This run uses the ASAP7 PDK with modified .lib files. The gates' delay, capacitance and power values were changed, so the results differ from those of the original ASAP7. The other PDK files (.lef, .gds, wire RC) are unchanged.

===== src/rtl/norm_pkg.sv =====
// norm_pkg: shared defaults and beat type for the norm_shift normalizer
package norm_pkg;
  localparam int WI_SZ_DEF = 32;
  localparam int WO_SZ_DEF = $clog2(WI_SZ_DEF) + 1;
  localparam int EXP_SZ_DEF = 8;
  typedef struct packed {
    logic [WI_SZ_DEF-1:0] data;
    logic [WO_SZ_DEF-1:0] lzc;
    logic [EXP_SZ_DEF-1:0] exp;
  } norm_beat_t;
endpackage


===== src/rtl/norm_pipe_reg.sv =====
// norm_pipe_reg: single valid/ready register slice, async active-high reset
module norm_pipe_reg
  import norm_pkg::*;
#(
  parameter type T = norm_beat_t
) (
  input  logic clk,
  input  logic rst,
  input  logic valid_i,
  output logic ready_o,
  input  T     data_i,
  output logic valid_o,
  input  logic ready_i,
  output T     data_o
);
  logic valid_q;
  T data_q;
  assign ready_o = !valid_q || ready_i;
  assign valid_o = valid_q;
  assign data_o = data_q;
  always_ff @(posedge clk or posedge rst)
    if (rst) begin
      valid_q <= 1'b0;
      data_q <= '0;
    end else if (ready_o) begin
      valid_q <= valid_i;
      if (valid_i) data_q <= data_i;
    end
endmodule


===== src/rtl/norm_shift.sv =====
// norm_shift: two-stage normalizer (S1 capture, S2 shift + exponent adjust).
// Define NORM_UFLOW_CLAMP_EN to clamp the shift at the exponent (denormal output on underflow).
module norm_shift
  import norm_pkg::*;
#(
  parameter int WI_SZ = WI_SZ_DEF,
  parameter int WO_SZ = $clog2(WI_SZ) + 1,
  parameter int EXP_SZ = EXP_SZ_DEF
) (
  input  logic              clk,
  input  logic              rst,
  input  logic              in_valid,
  output logic              in_ready,
  input  logic [WI_SZ-1:0]  in_data,
  input  logic [WO_SZ-1:0]  in_lzc,
  input  logic [EXP_SZ-1:0] in_exp,
  output logic              out_valid,
  input  logic              out_ready,
  output logic [WI_SZ-1:0]  out_data,
  output logic [EXP_SZ-1:0] out_exp,
  output logic              out_zero,
  output logic              out_uflow
);
  localparam int SH_W = EXP_SZ > WO_SZ ? EXP_SZ : WO_SZ;
  typedef struct packed {
    logic [WI_SZ-1:0] data;
    logic [WO_SZ-1:0] lzc;
    logic [EXP_SZ-1:0] exp;
  } beat_t;
  typedef struct packed {
    logic [WI_SZ-1:0] data;
    logic [EXP_SZ-1:0] exp;
    logic zero;
    logic uflow;
  } res_t;
  beat_t in_beat, s1_q;
  res_t res_d, s2_q;
  logic s1_ready, s1_valid, s2_ready;
  logic [WO_SZ-1:0] lzc_sat;
  logic [EXP_SZ:0] diff;
  logic [SH_W-1:0] shamt;
  logic zero;
  assign in_beat = '{data: in_data, lzc: in_lzc, exp: in_exp};
  assign in_ready = !rst && s1_ready;
  norm_pipe_reg #(.T(beat_t)) u_s1 (
    .clk(clk), .rst(rst),
    .valid_i(in_valid), .ready_o(s1_ready), .data_i(in_beat),
    .valid_o(s1_valid), .ready_i(s2_ready), .data_o(s1_q)
  );
  // borrow out of the EXP_SZ+1 subtract is the underflow flag
  always_comb begin
    lzc_sat = s1_q.lzc > WO_SZ'(WI_SZ) ? WO_SZ'(WI_SZ) : s1_q.lzc;
    zero = lzc_sat == WO_SZ'(WI_SZ);
    diff = {1'b0, s1_q.exp} - (EXP_SZ+1)'(lzc_sat);
`ifdef NORM_UFLOW_CLAMP_EN
    shamt = diff[EXP_SZ] ? SH_W'(s1_q.exp) : SH_W'(lzc_sat);
    res_d.exp = diff[EXP_SZ] ? '0 : diff[EXP_SZ-1:0];
`else
    shamt = SH_W'(lzc_sat);
    res_d.exp = diff[EXP_SZ-1:0];
`endif
    res_d.data = zero ? '0 : s1_q.data << shamt;
    res_d.exp = zero ? '0 : res_d.exp;
    res_d.zero = zero;
    res_d.uflow = !zero && diff[EXP_SZ];
  end
  norm_pipe_reg #(.T(res_t)) u_s2 (
    .clk(clk), .rst(rst),
    .valid_i(s1_valid), .ready_o(s2_ready), .data_i(res_d),
    .valid_o(out_valid), .ready_i(out_ready), .data_o(s2_q)
  );
  assign out_data = s2_q.data;
  assign out_exp = s2_q.exp;
  assign out_zero = s2_q.zero;
  assign out_uflow = s2_q.uflow;
endmodule


===== config.mk =====
export PLATFORM = asap7
export DESIGN_NAME = norm_shift
export DESIGN_NICKNAME = d
export VERILOG_FILES = /design/src/rtl/norm_pkg.sv /design/src/rtl/norm_pipe_reg.sv /design/src/rtl/norm_shift.sv
export SDC_FILE = /design/constraint.sdc
export NUM_CORES = 1
export LEC_CHECK = 0
export BUFFER_PORTS_ARGS = -buffer_cell BUFx2_ASAP7_75t_R
export CELL_PAD_IN_SITES_DETAIL_PLACEMENT = 1
export CELL_PAD_IN_SITES_GLOBAL_PLACEMENT = 2
export CORE_MARGIN = 1
export CORE_UTILIZATION = 25
export CORNER = WC
export DETAILED_ROUTE_END_ITERATION = 12
export GPL_TIMING_DRIVEN = 0
export PLACE_DENSITY = 0.63
export SYNTH_ARGS = -nofsm -noshare
export SYNTH_HDL_FRONTEND = slang
export SYNTH_SLANG_ARGS = --single-unit
export WC_NLDM_LIB_FILES = /design/modified/asap7sc7p5t_AO_RVT_SS_nldm_211120.lib /design/modified/asap7sc7p5t_INVBUF_RVT_SS_nldm_220122.lib /design/modified/asap7sc7p5t_OA_RVT_SS_nldm_211120.lib /design/modified/asap7sc7p5t_SIMPLE_RVT_SS_nldm_211120.lib /design/modified/asap7sc7p5t_SEQ_RVT_SS_nldm_220123.lib

===== constraint.sdc =====
# times in ps, capacitances in fF
create_clock -name clk -period 860 [get_ports clk]
set_input_delay 172 -clock clk [delete_from_list [all_inputs] [get_ports clk]]
set_output_delay 172 -clock clk [all_outputs]
set_load 0.5 [all_outputs]

===== asap7_excerpts/config.mk =====
# From asap7/config.mk (excerpt)
# The design's config.mk overrides what is set with ?=.
export DONT_USE_CELLS          = *x1p*_ASAP7* *xp*_ASAP7*
export DONT_USE_CELLS          += SDF* ICG*
export PLACE_DENSITY ?= 0.60
export MIN_ROUTING_LAYER       ?= M2
export MIN_CLK_ROUTING_LAYER   ?= M4
export MAX_ROUTING_LAYER       ?= M7

===== asap7_excerpts/tech.lef =====
# From asap7/lef/asap7_tech_1x_201209.lef (excerpt)
LAYER M2
  TYPE ROUTING ;
  DIRECTION HORIZONTAL ;
  WIDTH 0.018 ;
  PITCH 0.045 0.036 ;
END M2
LAYER M3
  TYPE ROUTING ;
  DIRECTION VERTICAL ;
  PITCH 0.036 ;
  WIDTH 0.018 ;
END M3
LAYER M4
  TYPE ROUTING ;
  DIRECTION HORIZONTAL ;
  PITCH 0.048 ;
  WIDTH 0.024 ;
END M4
LAYER M5
  TYPE ROUTING ;
  DIRECTION VERTICAL ;
  PITCH 0.048 ;
  WIDTH 0.024 ;
END M5
LAYER M6
  TYPE ROUTING ;
  DIRECTION HORIZONTAL ;
  PITCH 0.064 ;
  WIDTH 0.032 ;
END M6
LAYER M7
  TYPE ROUTING ;
  DIRECTION VERTICAL ;
  PITCH 0.064 ;
  WIDTH 0.032 ;
  TYPE ROUTING ;
  DIRECTION VERTICAL ;
END M7
# From asap7/lef/asap7sc7p5t_28_R_1x_220121a.lef (excerpt)
SITE asap7sc7p5t
  CLASS CORE ;
  SIZE 0.054 BY 0.270 ;
END asap7sc7p5t

===== asap7_excerpts/setRC.tcl =====
# From asap7/setRC.tcl (excerpt)
# Resistance in kohm and capacitance in fF, per um of wire. Final timing uses extracted values instead.
set_layer_rc -layer M2 -resistance 4.62311E-02 -capacitance 1.84542E-01
set_layer_rc -layer M3 -resistance 3.63251E-02 -capacitance 1.53955E-01
set_layer_rc -layer M4 -resistance 2.03083E-02 -capacitance 1.89434E-01
set_layer_rc -layer M5 -resistance 1.93005E-02 -capacitance 1.71593E-01
set_layer_rc -layer M6 -resistance 1.18619E-02 -capacitance 1.76146E-01
set_layer_rc -layer M7 -resistance 1.25311E-02 -capacitance 1.47030E-01
set_wire_rc -signal -resistance 3.23151E-02 -capacitance 1.73323E-01
set_wire_rc -clock -resistance 5.13971E-02 -capacitance 1.44549E-01

===== asap7_excerpts/modified/cells.lib =====
/* modified .lib (not the original values) */
/* Excerpt of the modified library that the flow read. Cells: for some kinds of gate, the type with
   the most total area after synthesis of run 1. It also covers part of the worst setup path after
   synthesis of run 1. Delay tables are given for some arcs of that path, cut to the rows and
   columns near its slews and loads. The other tables are samples, cut to their first index points.
   All files have the units and conditions of the first. Everything else is left out. */
/* /design/modified/asap7sc7p5t_AO_RVT_SS_nldm_211120.lib (modified) */
library (asap7sc7p5t_AO_RVT_SS_nldm_211120) {
  delay_model : table_lookup;
  capacitive_load_unit (1,ff);
  leakage_power_unit : "1pW";
  time_unit : "1ps";
  voltage_unit : "1V";
  nom_voltage : 0.63;
  lu_table_template (delay_template_7x7_x1) {
    variable_1 : input_net_transition;
    variable_2 : total_output_net_capacitance;
  }
  cell (AO21x1_ASAP7_75t_R) {
    area : 0.08748;
    leakage_power () {
      value : 1723.22;
    }
    pin (Y) {
      direction : output;
      function : "(A1 * A2) + (B)";
      timing () {
        related_pin : "A1";
        timing_sense : positive_unate;
        timing_type : combinational;
        cell_rise (delay_template_7x7_x1) {
          index_1 ("5, 10, 20");
          index_2 ("0.72, 1.44");
          values ( \
            "15.6995, 19.0402", \
            "16.5028, 19.8456", \
            "18.0567, 21.3776" \
          );
        }
      }
    }
    pin (A1) {
      direction : input;
      capacitance : 0.432185;
    }
    pin (A2) {
      direction : input;
      capacitance : 0.443732;
    }
    pin (B) {
      direction : input;
      capacitance : 0.444478;
    }
  }
}
/* /design/modified/asap7sc7p5t_INVBUF_RVT_SS_nldm_220122.lib (modified) */
library (asap7sc7p5t_INVBUF_RVT_SS_nldm_211120) {
  lu_table_template (delay_template_7x7_x1) {
    variable_1 : input_net_transition;
    variable_2 : total_output_net_capacitance;
  }
  power_lut_template (power_template_7x7_x1) {
    variable_1 : input_transition_time;
    variable_2 : total_output_net_capacitance;
  }
  cell (BUFx2_ASAP7_75t_R) {
    area : 0.0729;
    leakage_power () {
      value : 3319.18;
    }
    pin (Y) {
      direction : output;
      function : "A";
      timing () {
        related_pin : "A";
        timing_sense : positive_unate;
        timing_type : combinational;
        cell_rise (delay_template_7x7_x1) {
          index_1 ("5, 10, 20");
          index_2 ("1.44, 2.88");
          values ( \
            "28.5563, 34.7546", \
            "30.7759, 37.002", \
            "34.9795, 41.1494" \
          );
        }
      }
      internal_power () {
        related_pin : "A";
        rise_power (power_template_7x7_x1) {
          index_1 ("5, 10, 20");
          index_2 ("1.44, 2.88");
          values ( \
            "0.10407, 0.10881", \
            "0.102631, 0.107212", \
            "0.0994658, 0.103348" \
          );
        }
      }
    }
    pin (A) {
      direction : input;
      capacitance : 0.36468;
    }
  }
  cell (INVx1_ASAP7_75t_R) {
    area : 0.04374;
    leakage_power () {
      value : 1294.1;
    }
    pin (Y) {
      direction : output;
      function : "!A";
      timing () {
        related_pin : "A";
        timing_sense : negative_unate;
        timing_type : combinational;
        cell_rise (delay_template_7x7_x1) {
          index_1 ("5, 10");
          index_2 ("23.04, 46.08");
          values ( \
            "152.711, 299.817", \
            "154.471, 301.598" \
          );
        }
      }
    }
    pin (A) {
      direction : input;
      capacitance : 0.428287;
    }
  }
}
/* /design/modified/asap7sc7p5t_OA_RVT_SS_nldm_211120.lib (modified) */
library (asap7sc7p5t_OA_RVT_SS_nldm_211120) {
  lu_table_template (delay_template_7x7_x1) {
    variable_1 : input_net_transition;
    variable_2 : total_output_net_capacitance;
  }
  power_lut_template (power_template_7x7_x1) {
    variable_1 : input_transition_time;
    variable_2 : total_output_net_capacitance;
  }
  cell (OA21x2_ASAP7_75t_R) {
    area : 0.10206;
    leakage_power () {
      value : 5690.15;
    }
    pin (Y) {
      direction : output;
      function : "(A1 * B) + (A2 * B)";
      timing () {
        related_pin : "A1";
        timing_sense : positive_unate;
        timing_type : combinational;
        cell_rise (delay_template_7x7_x1) {
          index_1 ("5, 10, 20");
          index_2 ("1.44, 2.88, 5.76");
          values ( \
            "20.2322, 24.1197, 30.9048", \
            "21.258, 25.1509, 31.9382", \
            "23.5711, 27.4453, 34.2379" \
          );
        }
      }
      internal_power () {
        related_pin : "B";
        when : "(!A1 * A2)";
        rise_power (power_template_7x7_x1) {
          index_1 ("5, 10");
          index_2 ("1.44, 2.88");
          values ( \
            "0.0922282, 0.0962797", \
            "0.0909378, 0.0948465" \
          );
        }
      }
    }
    pin (A1) {
      direction : input;
      capacitance : 0.348843;
    }
    pin (A2) {
      direction : input;
      capacitance : 0.369188;
    }
    pin (B) {
      direction : input;
      capacitance : 0.361493;
    }
  }
}
/* /design/modified/asap7sc7p5t_SIMPLE_RVT_SS_nldm_211120.lib (modified) */
library (asap7sc7p5t_SIMPLE_RVT_SS_nldm_211120) {
  lu_table_template (delay_template_7x7_x1) {
    variable_1 : input_net_transition;
    variable_2 : total_output_net_capacitance;
  }
  cell (AND2x2_ASAP7_75t_R) {
    area : 0.08748;
    pin (Y) {
      direction : output;
      function : "(A * B)";
      timing () {
        related_pin : "A";
        timing_sense : positive_unate;
        timing_type : combinational;
        cell_rise (delay_template_7x7_x1) {
          index_1 ("160, 320");
          index_2 ("1.44, 2.88");
          values ( \
            "64.8807, 72.0287", \
            "81.4053, 89.2126" \
          );
        }
      }
    }
    pin (A) {
      direction : input;
      capacitance : 0.326672;
    }
    pin (B) {
      direction : input;
      capacitance : 0.357983;
    }
  }
  cell (AND3x1_ASAP7_75t_R) {
    area : 0.08748;
    leakage_power () {
      value : 2894.98;
    }
    pin (Y) {
      direction : output;
      function : "(A * B * C)";
    }
    pin (A) {
      direction : input;
      capacitance : 0.400528;
    }
    pin (B) {
      direction : input;
      capacitance : 0.373127;
    }
    pin (C) {
      direction : input;
      capacitance : 0.37255;
    }
  }
  cell (FAx1_ASAP7_75t_R) {
    area : 0.20412;
    leakage_power () {
      value : 4224.88;
    }
    pin (CON) {
      direction : output;
      function : "(!A * !B) + (!A * !CI) + (!B * !CI)";
      timing () {
        related_pin : "A";
        timing_sense : negative_unate;
        timing_type : combinational;
        cell_rise (delay_template_7x7_x1) {
          index_1 ("5, 10");
          index_2 ("0.72, 1.44, 2.88");
          values ( \
            "19.7364, 26.0503, 38.5719", \
            "20.8893, 27.2224, 39.7741" \
          );
        }
      }
    }
    pin (SN) {
      direction : output;
      function : "(A * B * !CI) + (A * !B * CI) + (!A * B * CI) + (!A * !B * !CI)";
    }
    pin (A) {
      direction : input;
      capacitance : 1.46284;
    }
    pin (B) {
      direction : input;
      capacitance : 1.6006;
    }
    pin (CI) {
      direction : input;
      capacitance : 1.21461;
    }
  }
  cell (NAND2x1_ASAP7_75t_R) {
    area : 0.08748;
    leakage_power () {
      value : 1529.85;
    }
    pin (Y) {
      direction : output;
      function : "(!A) + (!B)";
      timing () {
        related_pin : "A";
        timing_sense : negative_unate;
        timing_type : combinational;
        cell_rise (delay_template_7x7_x1) {
          index_1 ("5, 10");
          index_2 ("0.72, 1.44, 2.88");
          values ( \
            "11.3222, 14.9123, 21.9412", \
            "12.5658, 16.1867, 23.2448" \
          );
        }
      }
    }
    pin (A) {
      direction : input;
      capacitance : 0.869405;
    }
    pin (B) {
      direction : input;
      capacitance : 0.868977;
    }
  }
  cell (NOR2x1_ASAP7_75t_R) {
    area : 0.08748;
    leakage_power () {
      value : 2799.74;
    }
    pin (Y) {
      direction : output;
      function : "(!A * !B)";
      timing () {
        related_pin : "A";
        timing_sense : negative_unate;
        timing_type : combinational;
        cell_rise (delay_template_7x7_x1) {
          index_1 ("5, 10");
          index_2 ("0.72, 1.44, 2.88");
          values ( \
            "10.8769, 14.5039, 21.6789", \
            "12.1499, 15.8039, 23.0084" \
          );
        }
      }
    }
    pin (A) {
      direction : input;
      capacitance : 0.695752;
    }
    pin (B) {
      direction : input;
      capacitance : 0.707184;
    }
  }
  cell (OR3x1_ASAP7_75t_R) {
    area : 0.08748;
    leakage_power () {
      value : 1430.07;
    }
    pin (Y) {
      direction : output;
      function : "(A) + (B) + (C)";
      timing () {
        related_pin : "A";
        timing_sense : positive_unate;
        timing_type : combinational;
        cell_rise (delay_template_7x7_x1) {
          index_1 ("5, 10, 20");
          index_2 ("0.72, 1.44, 2.88");
          values ( \
            "20.5984, 25.8166, 35.816", \
            "22.4657, 27.7097, 37.7561", \
            "26.1897, 31.4059, 41.3382" \
          );
        }
      }
    }
    pin (A) {
      direction : input;
      capacitance : 0.406392;
    }
    pin (B) {
      direction : input;
      capacitance : 0.378068;
    }
    pin (C) {
      direction : input;
      capacitance : 0.378454;
    }
  }
  cell (TIEHIx1_ASAP7_75t_R) {
    area : 0.04374;
    leakage_power () {
      value : 1.89591;
    }
    pin (H) {
      direction : output;
      function : "1";
    }
  }
  cell (XNOR2x2_ASAP7_75t_R) {
    area : 0.16038;
    leakage_power () {
      value : 3575.16;
    }
    pin (Y) {
      direction : output;
      function : "(A * B) + (!A * !B)";
      timing () {
        related_pin : "A";
        timing_sense : positive_unate;
        timing_type : combinational;
        when : "B";
        cell_rise (delay_template_7x7_x1) {
          index_1 ("5, 10");
          index_2 ("1.44, 2.88, 5.76");
          values ( \
            "22.8804, 27.103, 34.3989", \
            "23.8299, 28.054, 35.3506" \
          );
        }
      }
    }
    pin (A) {
      direction : input;
      capacitance : 0.631534;
    }
    pin (B) {
      direction : input;
      capacitance : 0.601154;
    }
  }
}
/* /design/modified/asap7sc7p5t_SEQ_RVT_SS_nldm_220123.lib (modified) */
library (asap7sc7p5t_SEQ_RVT_SS_nldm_220123) {
  lu_table_template (delay_template_7x7) {
    variable_1 : input_net_transition;
    variable_2 : total_output_net_capacitance;
  }
  power_lut_template (passive_power_template_7x1) {
    variable_1 : input_transition_time;
  }
  cell (DFFASRHQNx1_ASAP7_75t_R) {
    area : 0.37908;
    leakage_power () {
      value : 7928.69;
    }
    pin (QN) {
      direction : output;
      function : "IQN";
      timing () {
        related_pin : "CLK";
        timing_sense : non_unate;
        timing_type : rising_edge;
        cell_rise (delay_template_7x7) {
          index_1 ("5, 10, 20");
          index_2 ("0.72, 1.44");
          values ( \
            "88.231, 97.744", \
            "90.3861, 99.9164", \
            "94.7365, 104.276" \
          );
        }
      }
    }
    pin (CLK) {
      direction : input;
      capacitance : 0.407943;
      internal_power () {
        when : "(!D * !RESETN * !SETN * !QN)";
        rise_power (passive_power_template_7x1) {
          index_1 ("5, 10, 20");
          values ( \
            "0.167692, 0.16645, 0.164483" \
          );
        }
      }
    }
    pin (D) {
      direction : input;
      capacitance : 0.496142;
    }
    pin (RESETN) {
      direction : input;
      capacitance : 0.661783;
    }
    pin (SETN) {
      direction : input;
      capacitance : 0.964825;
    }
    ff (IQN,IQNN) {
      clear : "!SETN";
      clocked_on : "CLK";
      next_state : "!D";
      preset : "!RESETN";
    }
  }
}

(results with the modified .lib)
# The excerpt's cells in the synthesized netlist of run 1
[synth_cell_usage] cell="DFFASRHQNx1" count=90 area_um2=34.117
[synth_cell_usage] cell="OA21x2" count=82 area_um2=8.369
[synth_cell_usage] cell="BUFx2" count=104 area_um2=7.582
[synth_cell_usage] cell="AO21x1" count=59 area_um2=5.161
[synth_cell_usage] cell="NAND2x1" count=48 area_um2=4.199
[synth_cell_usage] cell="OR3x1" count=37 area_um2=3.237
[synth_cell_usage] cell="AND3x1" count=31 area_um2=2.712
[synth_cell_usage] cell="INVx1" count=57 area_um2=2.493
[synth_cell_usage] cell="AND2x2" count=21 area_um2=1.837
[synth_cell_usage] cell="XNOR2x2" count=7 area_um2=1.123
[synth_cell_usage] cell="NOR2x1" count=6 area_um2=0.525
[synth_cell_usage] cell="FAx1" count=1 area_um2=0.204
[synth_cell_usage] cell="TIEHIx1" count=1 area_um2=0.044
[synth_cell_usage] cell="types not in the excerpt (26)" count=168 area_um2=21.316
[synth_cell_usage] cell="all cells" count=712 area_um2=92.918

# Worst setup path after synthesis of run 1, arc by arc
# No wires, ideal clock.
[synth_launch] kind="input port to output port" port_arrival_ps=172.0
[synth_path_arcs] cell="INVx1" pins="A to Y" edges="fall to rise" input_transition_ps=0.0 output_load_fF=59.89 arc_delay_ps=386.2
[synth_path_arcs] cell="AND2x2" pins="A to Y" edges="rise to rise" input_transition_ps=848.0 output_load_fF=0.50 arc_delay_ps=129.4
[synth_path_end] arrival_time_ps=687.6 t_required_ps=688.0 slack_ps=0.4

(results with the modified .lib)
==> metrics.md, run 1 <==
| Metric | Value |
|---|---|
| IO buf count | 92 |
| Top Ports | 94 |
| CTS root buffer | BUFx4 |
| Switch Pwr | 0.117 mW |
| Outcome | complete, no violations |
| Worst-Margin Slew | 138 ps |
| Clock Skew | 9.57 ps |
| Drt first pass iters | 4 |
| Ranking of synthesized cells by area | DFFASRHQNx1 (37%), OA21x2 (9.0%), BUFx2 (8.2%) |
| Max Cap Viol | 0 |
| Cells after Synth | 712 |
| Crit share post-route | 0.825 |
| Sequential share of the synthesized area | 0.367 |
| CTS Hold Bufs | 0 |
| Fin Hold WS | 54.5 ps |
| #FFs+latches synth | 90 |
| Top_reg_cell synth | DFFASRHQNx1 |
| Cts repair resizes | 0 |
| Die Area | 453 µm² |
| Cell Area, Synth | 92.9 µm² |
| Post-Syn Area per Cell | 0.131 µm² |
| Worst setup path category | flip-flop to output pin |
| Core Footprint | 369 µm² |
| Largest net degree at the start of global routing | 37 |
| Sequential share of power | 0.325 |
| CTS buffer count | 9 |
| Peak supply drop | 0.597 mV |
| Clock Sinks | 90 |
| Dpl cell area | 108 µm² |
| Final Critical Period | 709 ps |
| WL final | 2.92 mm |
| Net Sw Frac | 0.419 |
| Internal Dissipation | 0.160 mW |
| Die Y | 21.3 µm |
| Fin. Hold Viols | 0 |
| Global-route wire length before repair | 4.26 mm |
| CTS H-tree depth | 3 |
| Rows | 71 |
| GRT overflow | 0 |
| Worst setup EP type | output pin |
| DRC viols | 0 |
| Post-synth top area share | 0.367 |
| Commonest non-fill, non-tap cell in the layout | BUFx2 |
| RSZ-0062 raised after global routing | no |
| M3 wire length | 1.35 mm |
| Initial Util | 0.252 |
| Fmax | 1.41 GHz |
| LEAKAGE | 1960 nW |
| Bufs on Longest Clock Path | 2 |
| DR WL/cell | 2.77 µm |
| Critical path arrival | 537 ps |
| Worst-path fanout max | 10 |
| Clock share of power | 0.175 |
| Worst min path class | primary input to flip-flop |
| Fillers | 2122 |
| CTS tree | built |
| Yosys cell types | 39 |
| M4 WL | 201 µm |
| Power Dens Cells | 2540 nW/µm² |
| Wl on M2 | 1.29 mm |
| Hpwl dp | 2.32 mm |
| Antenna-violating nets left | 0 |
| Clock latency on the worst-skew pair | 119 ps |
| Vias in the first global route | 6904 |
| Pins Over Slew Limit | 0 |
| Vias per cell | 7.19 |
| Post-synth top area cell | DFFASRHQNx1 |
| Worst setup SP type | flip-flop |
| Area delta synth->final | 18.4% |
| Share of flip-flops with an asynchronous set or reset | 1.00 |
| GP Congestion | 0.567 |
| CTS clk-pin slew, worst paths | 48 ps |
| Total GRT Usage | 0.0777 |
| Post-route cell area | 110 µm² |
| First DRT Iteration DRCs | 232 |
| Layout Nets | 957 |
| Setup violators final | 0 |
| Uppermost routed layer | M5 |
| Share of post-route cells with drive strength above 1 | 0.451 |
| Antenna cells | 0 |
| Most frequent cells in the layout | BUFx2 (196), DFFASRHQNx1 (90), TIEHIx1 (90) |
| Synthesis Warnings | 1 |
| Worst EP required | 688 ps |
| Max-slew headroom | 0.569 |
| Post-CTS Setup Inserts | 0 |
| Final core occ | 0.298 |
| Vias | 7571 |
| Die X | 21.3 µm |
| Comb power frac | 0.500 |
## cells by family after synthesis
logic type                 count (synthesis)  share of synthesized area
buffers and inverters                    180                      0.129
xor gates and xnor gates                  10                     0.0173
adders and majority gates                  2                    0.00361
DFF                                       90                      0.367
and+or+nand+nor                          174                      0.169
AOI/OAI and AO/OA                        255                      0.314
other                                      1                   0.000471
## worst max-delay path, stage by stage, from the launching register on
cell and delay, ps:
DFFASRHQNx1 151, OR3x1 62, BUFx2 53, BUFx2 67, AND2x2 49, BUFx2 34
## power groups by stage
| stage | clock network [mW] | registers [mW] | logic [mW] |
|---|---|---|---|
| floorplan | 0 | 0.0896 | 0.105 |
| global placement | 0 | 0.0933 | 0.140 |
| detailed placement | 0 | 0.0930 | 0.140 |
| CTS | 0.0507 | 0.0910 | 0.141 |
| global route | 0.0539 | 0.0921 | 0.149 |
| finish | 0.0488 | 0.0908 | 0.140 |
## metrics by stage
stage	TNS (ps)	std cells	setup WS [ps]	power, mW
finish	0	1053	151	0.279
global route	0	1053	118	0.295
CTS	0	1053	141	0.282
detailed placement	0	1037	227	0.233
global placement	-263	1035	-263	0.233
floorplan	0	801	0.402	0.195
## state kept, by name, indices dropped and copies added (netlist names)
name	count
u_s1.data_o	46
u_s2.data_o	42
u_s1.valid_o	1
u_s2.valid_o	1
## synth_stat cells, types with 15 or more instances
master         n
OR3x1         37
AO21x1        59
AND3x1        31
DFFASRHQNx1   90
INVx1         57
OA21x2        82
BUFx2        104
AND2x2        21
OA211x2       20
NAND2x1       48
OA33x2        23
OAI22x1       15
## area by class of cell
| cell class | instances | area (µm²) | share of cell area |
|---|---|---|---|
| multi-input combinational | 441 | 46.8 | 0.426 |
| sequential | 90 | 34.1 | 0.310 |
| buffer | 118 | 9.16 | 0.0833 |
| timing repair buffer | 94 | 7.35 | 0.0668 |
| tap | 142 | 4.14 | 0.0377 |
| tie | 90 | 3.94 | 0.0358 |
| inverter | 62 | 2.84 | 0.0259 |
| clock buffer | 10 | 1.04 | 0.00941 |
| clock inverter | 6 | 0.598 | 0.00544 |
## routing by layer
layer | GRT usage | up-vias
M6 | 0 | 0
M7 | 0 | -
M1 | - | 2777
M5 | 0.0169 | 0
M2 | 0.191 | 4306
M4 | 0.0241 | 82
M3 | 0.148 | 406
## worst paths after layout
check	from	cells after the start	endpoint	slack [ps]
min in group asynchronous	rst	2	u_s2.data_o[14]$_DFFE_PP0P_	60
max in group asynchronous	rst	3	u_s1.data_o[43]$_DFFE_PP0P_	681
max	u_s1.valid_o$_DFFE_PP0P_	5	in_ready	151
min	out_ready	2	u_s2.valid_o$_DFFE_PP0P_	55
min reg2reg	u_s2.data_o[10]$_DFFE_PP0P_	1	u_s2.data_o[10]$_DFFE_PP0P_	80
max reg2reg	u_s1.data_o[13]$_DFFE_PP0P_	14	u_s2.data_o[8]$_DFFE_PP0P_	241
No activity file was read; power rests on OpenSTA's default activity.
==> inputs of run 2 (changes only) <==
--- a/config.mk
+++ b/config.mk
@@ -5,6 +5,7 @@
 export SDC_FILE = /design/constraint.sdc
 export NUM_CORES = 1
 export LEC_CHECK = 0
+export ABC_AREA = 1
 export BUFFER_PORTS_ARGS = -buffer_cell BUFx2_ASAP7_75t_R
 export CELL_PAD_IN_SITES_DETAIL_PLACEMENT = 1
 export CELL_PAD_IN_SITES_GLOBAL_PLACEMENT = 2
==> constraint.sdc (replaced) <==
# times in ps, capacitances in fF
create_clock -name clk -period 590 [get_ports clk]
set_input_delay 118 -clock clk [delete_from_list [all_inputs] [get_ports clk]]
set_output_delay 118 -clock clk [all_outputs]
set_load 0.5 [all_outputs]
(results with the modified .lib)
==> metrics.md, run 2 <==
| Metric | Value |
|---|---|
| Dpl cell area | 124 µm² |
| Fin. Hold Viols | 0 |
| Setup violators final | 0 |
| Post-synth top area cell | DFFASRHQNx1 |
| M4 WL | 158 µm |
| Global-route wire length before repair | 4.37 mm |
| Crit-path most repeated cell | BUFx2 |
| Final Critical Period | 520 ps |
| Critical path arrival | 402 ps |
| Cells after Synth | 832 |
| Vias per cell | 6.47 |
| Clock Skew | 8.69 ps |
| Top_reg_cell synth | DFFASRHQNx1 |
| Sequential share of the synthesized area | 0.316 |
| WL final | 2.89 mm |
| Post-CTS Setup Inserts | 0 |
| Crit share post-route | 0.881 |
| Wl on M2 | 1.32 mm |
| Outcome | complete, no violations |
| Ranking of synthesized cells by area | DFFASRHQNx1 (32%), AOI21x1 (14%), OAI21x1 (12%) |
| Cts repair resizes | 0 |
| Worst setup path category | flip-flop to output pin |
| Cell with the largest stage delay on the worst path | DFFASRHQNx1 |
| Initial Util | 0.254 |
| Top Ports | 94 |
| Worst EP required | 472 ps |
| DRC viols | 0 |
| Die X | 22.8 µm |
| Clock latency on the worst-skew pair | 120 ps |
| GRT overflow | 0 |
| Yosys cell types | 35 |
| CTS buffer count | 9 |
| Commonest non-fill, non-tap cell in the layout | BUFx2 |
| Setup TNS | 0 ps |
| Max-slew headroom | 0.634 |
| Worst-path cell chain | NOR2x1 -> INVx1 -> OA21x2 -> BUFx2 -> BUFx2 |
| Vias | 7676 |
| #FFs+latches synth | 90 |
| Total GRT Usage | 0.0704 |
| Antenna cells | 0 |
| Pins Over Slew Limit | 0 |
| Worst-Margin Slew | 117 ps |
| Rows | 76 |
| Largest stage delay, worst path | 123 ps |
| Worst setup SP type | flip-flop |
| Top cells by count, synth | AOI21x1 (132), OAI21x1 (110), DFFASRHQNx1 (90) |
| Synthesis Warnings | 1 |
| CTS clk-pin slew, worst paths | 51 ps |
| Die Y | 22.8 µm |
| Core Footprint | 426 µm² |
| First DRT Iteration DRCs | 72 |
| M3 wire length | 1.34 mm |
| WP buf/inv | 3 |
| RSZ-0062 raised after global routing | no |
| Bufs on Longest Clock Path | 2 |
| Post-synth top area share | 0.316 |
| Max Cap Viol | 0 |
| Drt first pass iters | 2 |
| DR WL/cell | 2.43 µm |
| Hpwl dp | 2.44 mm |
| Clock Sinks | 90 |
| Post-Syn Area per Cell | 0.130 µm² |
| Die Area | 520 µm² |
| Share of post-route cells with drive strength above 1 | 0.291 |
| Worst min path class | primary input to asynchronous set/reset pin |
| CTS tree | built |
| LEAKAGE | 2140 nW |
| Cell Area, Synth | 108 µm² |
| IO buf count | 93 |
| Peak supply drop | 0.854 mV |
| Area delta synth->final | 16.9% |
| Post-route cell area | 126 µm² |
| Pre-CTS setup slack | 109 ps |
| Share of flip-flops with an asynchronous set or reset | 1.00 |
| Layout Nets | 1081 |
| Worst-path fanout max | 7 |
| Vias in the first global route | 7311 |
| Most frequent cells in the layout | BUFx2 (168), AOI21x1 (132), OAI21x1 (110) |
| Crit-path leading delay family | flip-flops |
| Worst setup EP type | output pin |
| Worst Setup Slack, final | 70.1 ps |
| Largest net degree at the start of global routing | 38 |
| CTS root buffer | BUFx4 |
| CTS H-tree depth | 3 |
| Final core occ | 0.297 |
| Power Dens Cells | 3480 nW/µm² |
| Fillers | 2425 |
| GP Congestion | 0.557 |
| Fmax | 1.92 GHz |
| Largest register FFs | 46 |
| Antenna-violating nets left | 0 |
| Top-count cell post-synth | AOI21x1 |
==> run 2: cell count changes after synthesis, sizes merged, moves of 19 or more <==
| cell | previous run | this run |
|---|---|---|
| AO21 | 59 | 40 |
| OA33 | 23 | 0 |
| NOR2 | 6 | 65 |
| INV | 62 | 88 |
| NAND2 | 48 | 81 |
| OR3 | 37 | 1 |
| AND3 | 31 | 1 |
| NOR3 | 3 | 32 |
| OAI21 | 12 | 110 |
| AOI21 | 1 | 132 |
| AND2 | 21 | 0 |
| OA211 | 20 | 0 |
| OA21 | 82 | 54 |
==> run 2: layout make-up <==
cell class | count | area (µm²) | share of cell area
Sequential cell | 90 | 34.1 | 0.270
Buffer | 110 | 10.1 | 0.0797
Clock buffer | 9 | 0.919 | 0.00727
Tap cell | 152 | 4.43 | 0.0351
Multi-Input combinational cell | 543 | 59.8 | 0.473
Tie cell | 90 | 3.94 | 0.0311
Inverter | 88 | 4.14 | 0.0328
Timing Repair Buffer | 98 | 7.64 | 0.0604
Clock inverter | 7 | 1.36 | 0.0107
==> run 2: timing repair <==
| item | in CTS | in global routing |
|---|---|---|
| hold buffers | 2 | 1 |
| setup endpoints to repair | 0 | 0 |
| endpoints found under the hold margin | 17 | 1 |
==> run 2: worst register-to-register path: stages, from the launching register on <==
cell	delay, ps
DFFASRHQNx1	124
BUFx12f	48
INVx6	19
NOR2x2	32
INVx6	34
BUFx6f	50
FAx1	31
INVx1	39
AO21x1	20
AO32x1	21
BUFx2	28
==> run 2: final timing paths <==
check | slack [ps] | startpoint | to | cells after the start
worst max-delay path | 70 | u_s2.valid_o$_DFFE_PP0P_ | in_ready | 5
worst min-delay path | 29 | rst | u_s2.data_o[1]$_DFFE_PP0P_ | 3
worst max register to register | 116 | u_s1.data_o[13]$_DFFE_PP0P_ | u_s2.data_o[4]$_DFFE_PP0P_ | 10
worst min register to register | 78 | u_s2.data_o[19]$_DFFE_PP0P_ | u_s2.data_o[19]$_DFFE_PP0P_ | 1
max in group asynchronous | 440 | rst | u_s1.data_o[41]$_DFFE_PP0P_ | 4
min in group clk | 37 | in_valid | u_s1.valid_o$_DFFE_PP0P_ | 3
==> run 2: stage by stage <==
stage / cells / total power, mW / hold WS, ps
after global routing: 1187 / 0.471 / 12.9
after detailed placement: 1168 / 0.375 / 82.9
after CTS: 1186 / 0.450 / 2.21
final: 1187 / 0.440 / 28.7
after global placement: 1166 / 0.374 / 82.4
after floorplan: 921 / 0.319 / 78.1
==> run 2: logic make-up after synthesis <==
group / synth area share
adders and majority gates: 0.00432
other: 0.000405
and+or+nand+nor: 0.177
AOI/OAI and AO/OA: 0.364
xor gates and xnor gates: 0.00755
DFF: 0.316
buffers and inverters: 0.131
==> run 2: power by group <==
group	switching, mW	internal [mW]	leakage, nW	total (mW)
Clock	0.0512	0.0214	49.7	0.0727
Sequential	0.0177	0.114	427	0.132
Combinational	0.146	0.0877	1670	0.235
Total	0.215	0.223	2140	0.440
==> run 2: routing by layer <==
layer | GRT usage | vias to the layer above | share of wire
M1 | - | 3013 | -
M2 | 0.172 | 4375 | 0.46
M3 | 0.133 | 223 | 0.46
M4 | 0.0205 | 65 | 0.055
M5 | 0.0190 | 0 | 0.024
M6 | 0 | 0 | 0
M7 | 0 | - | 0
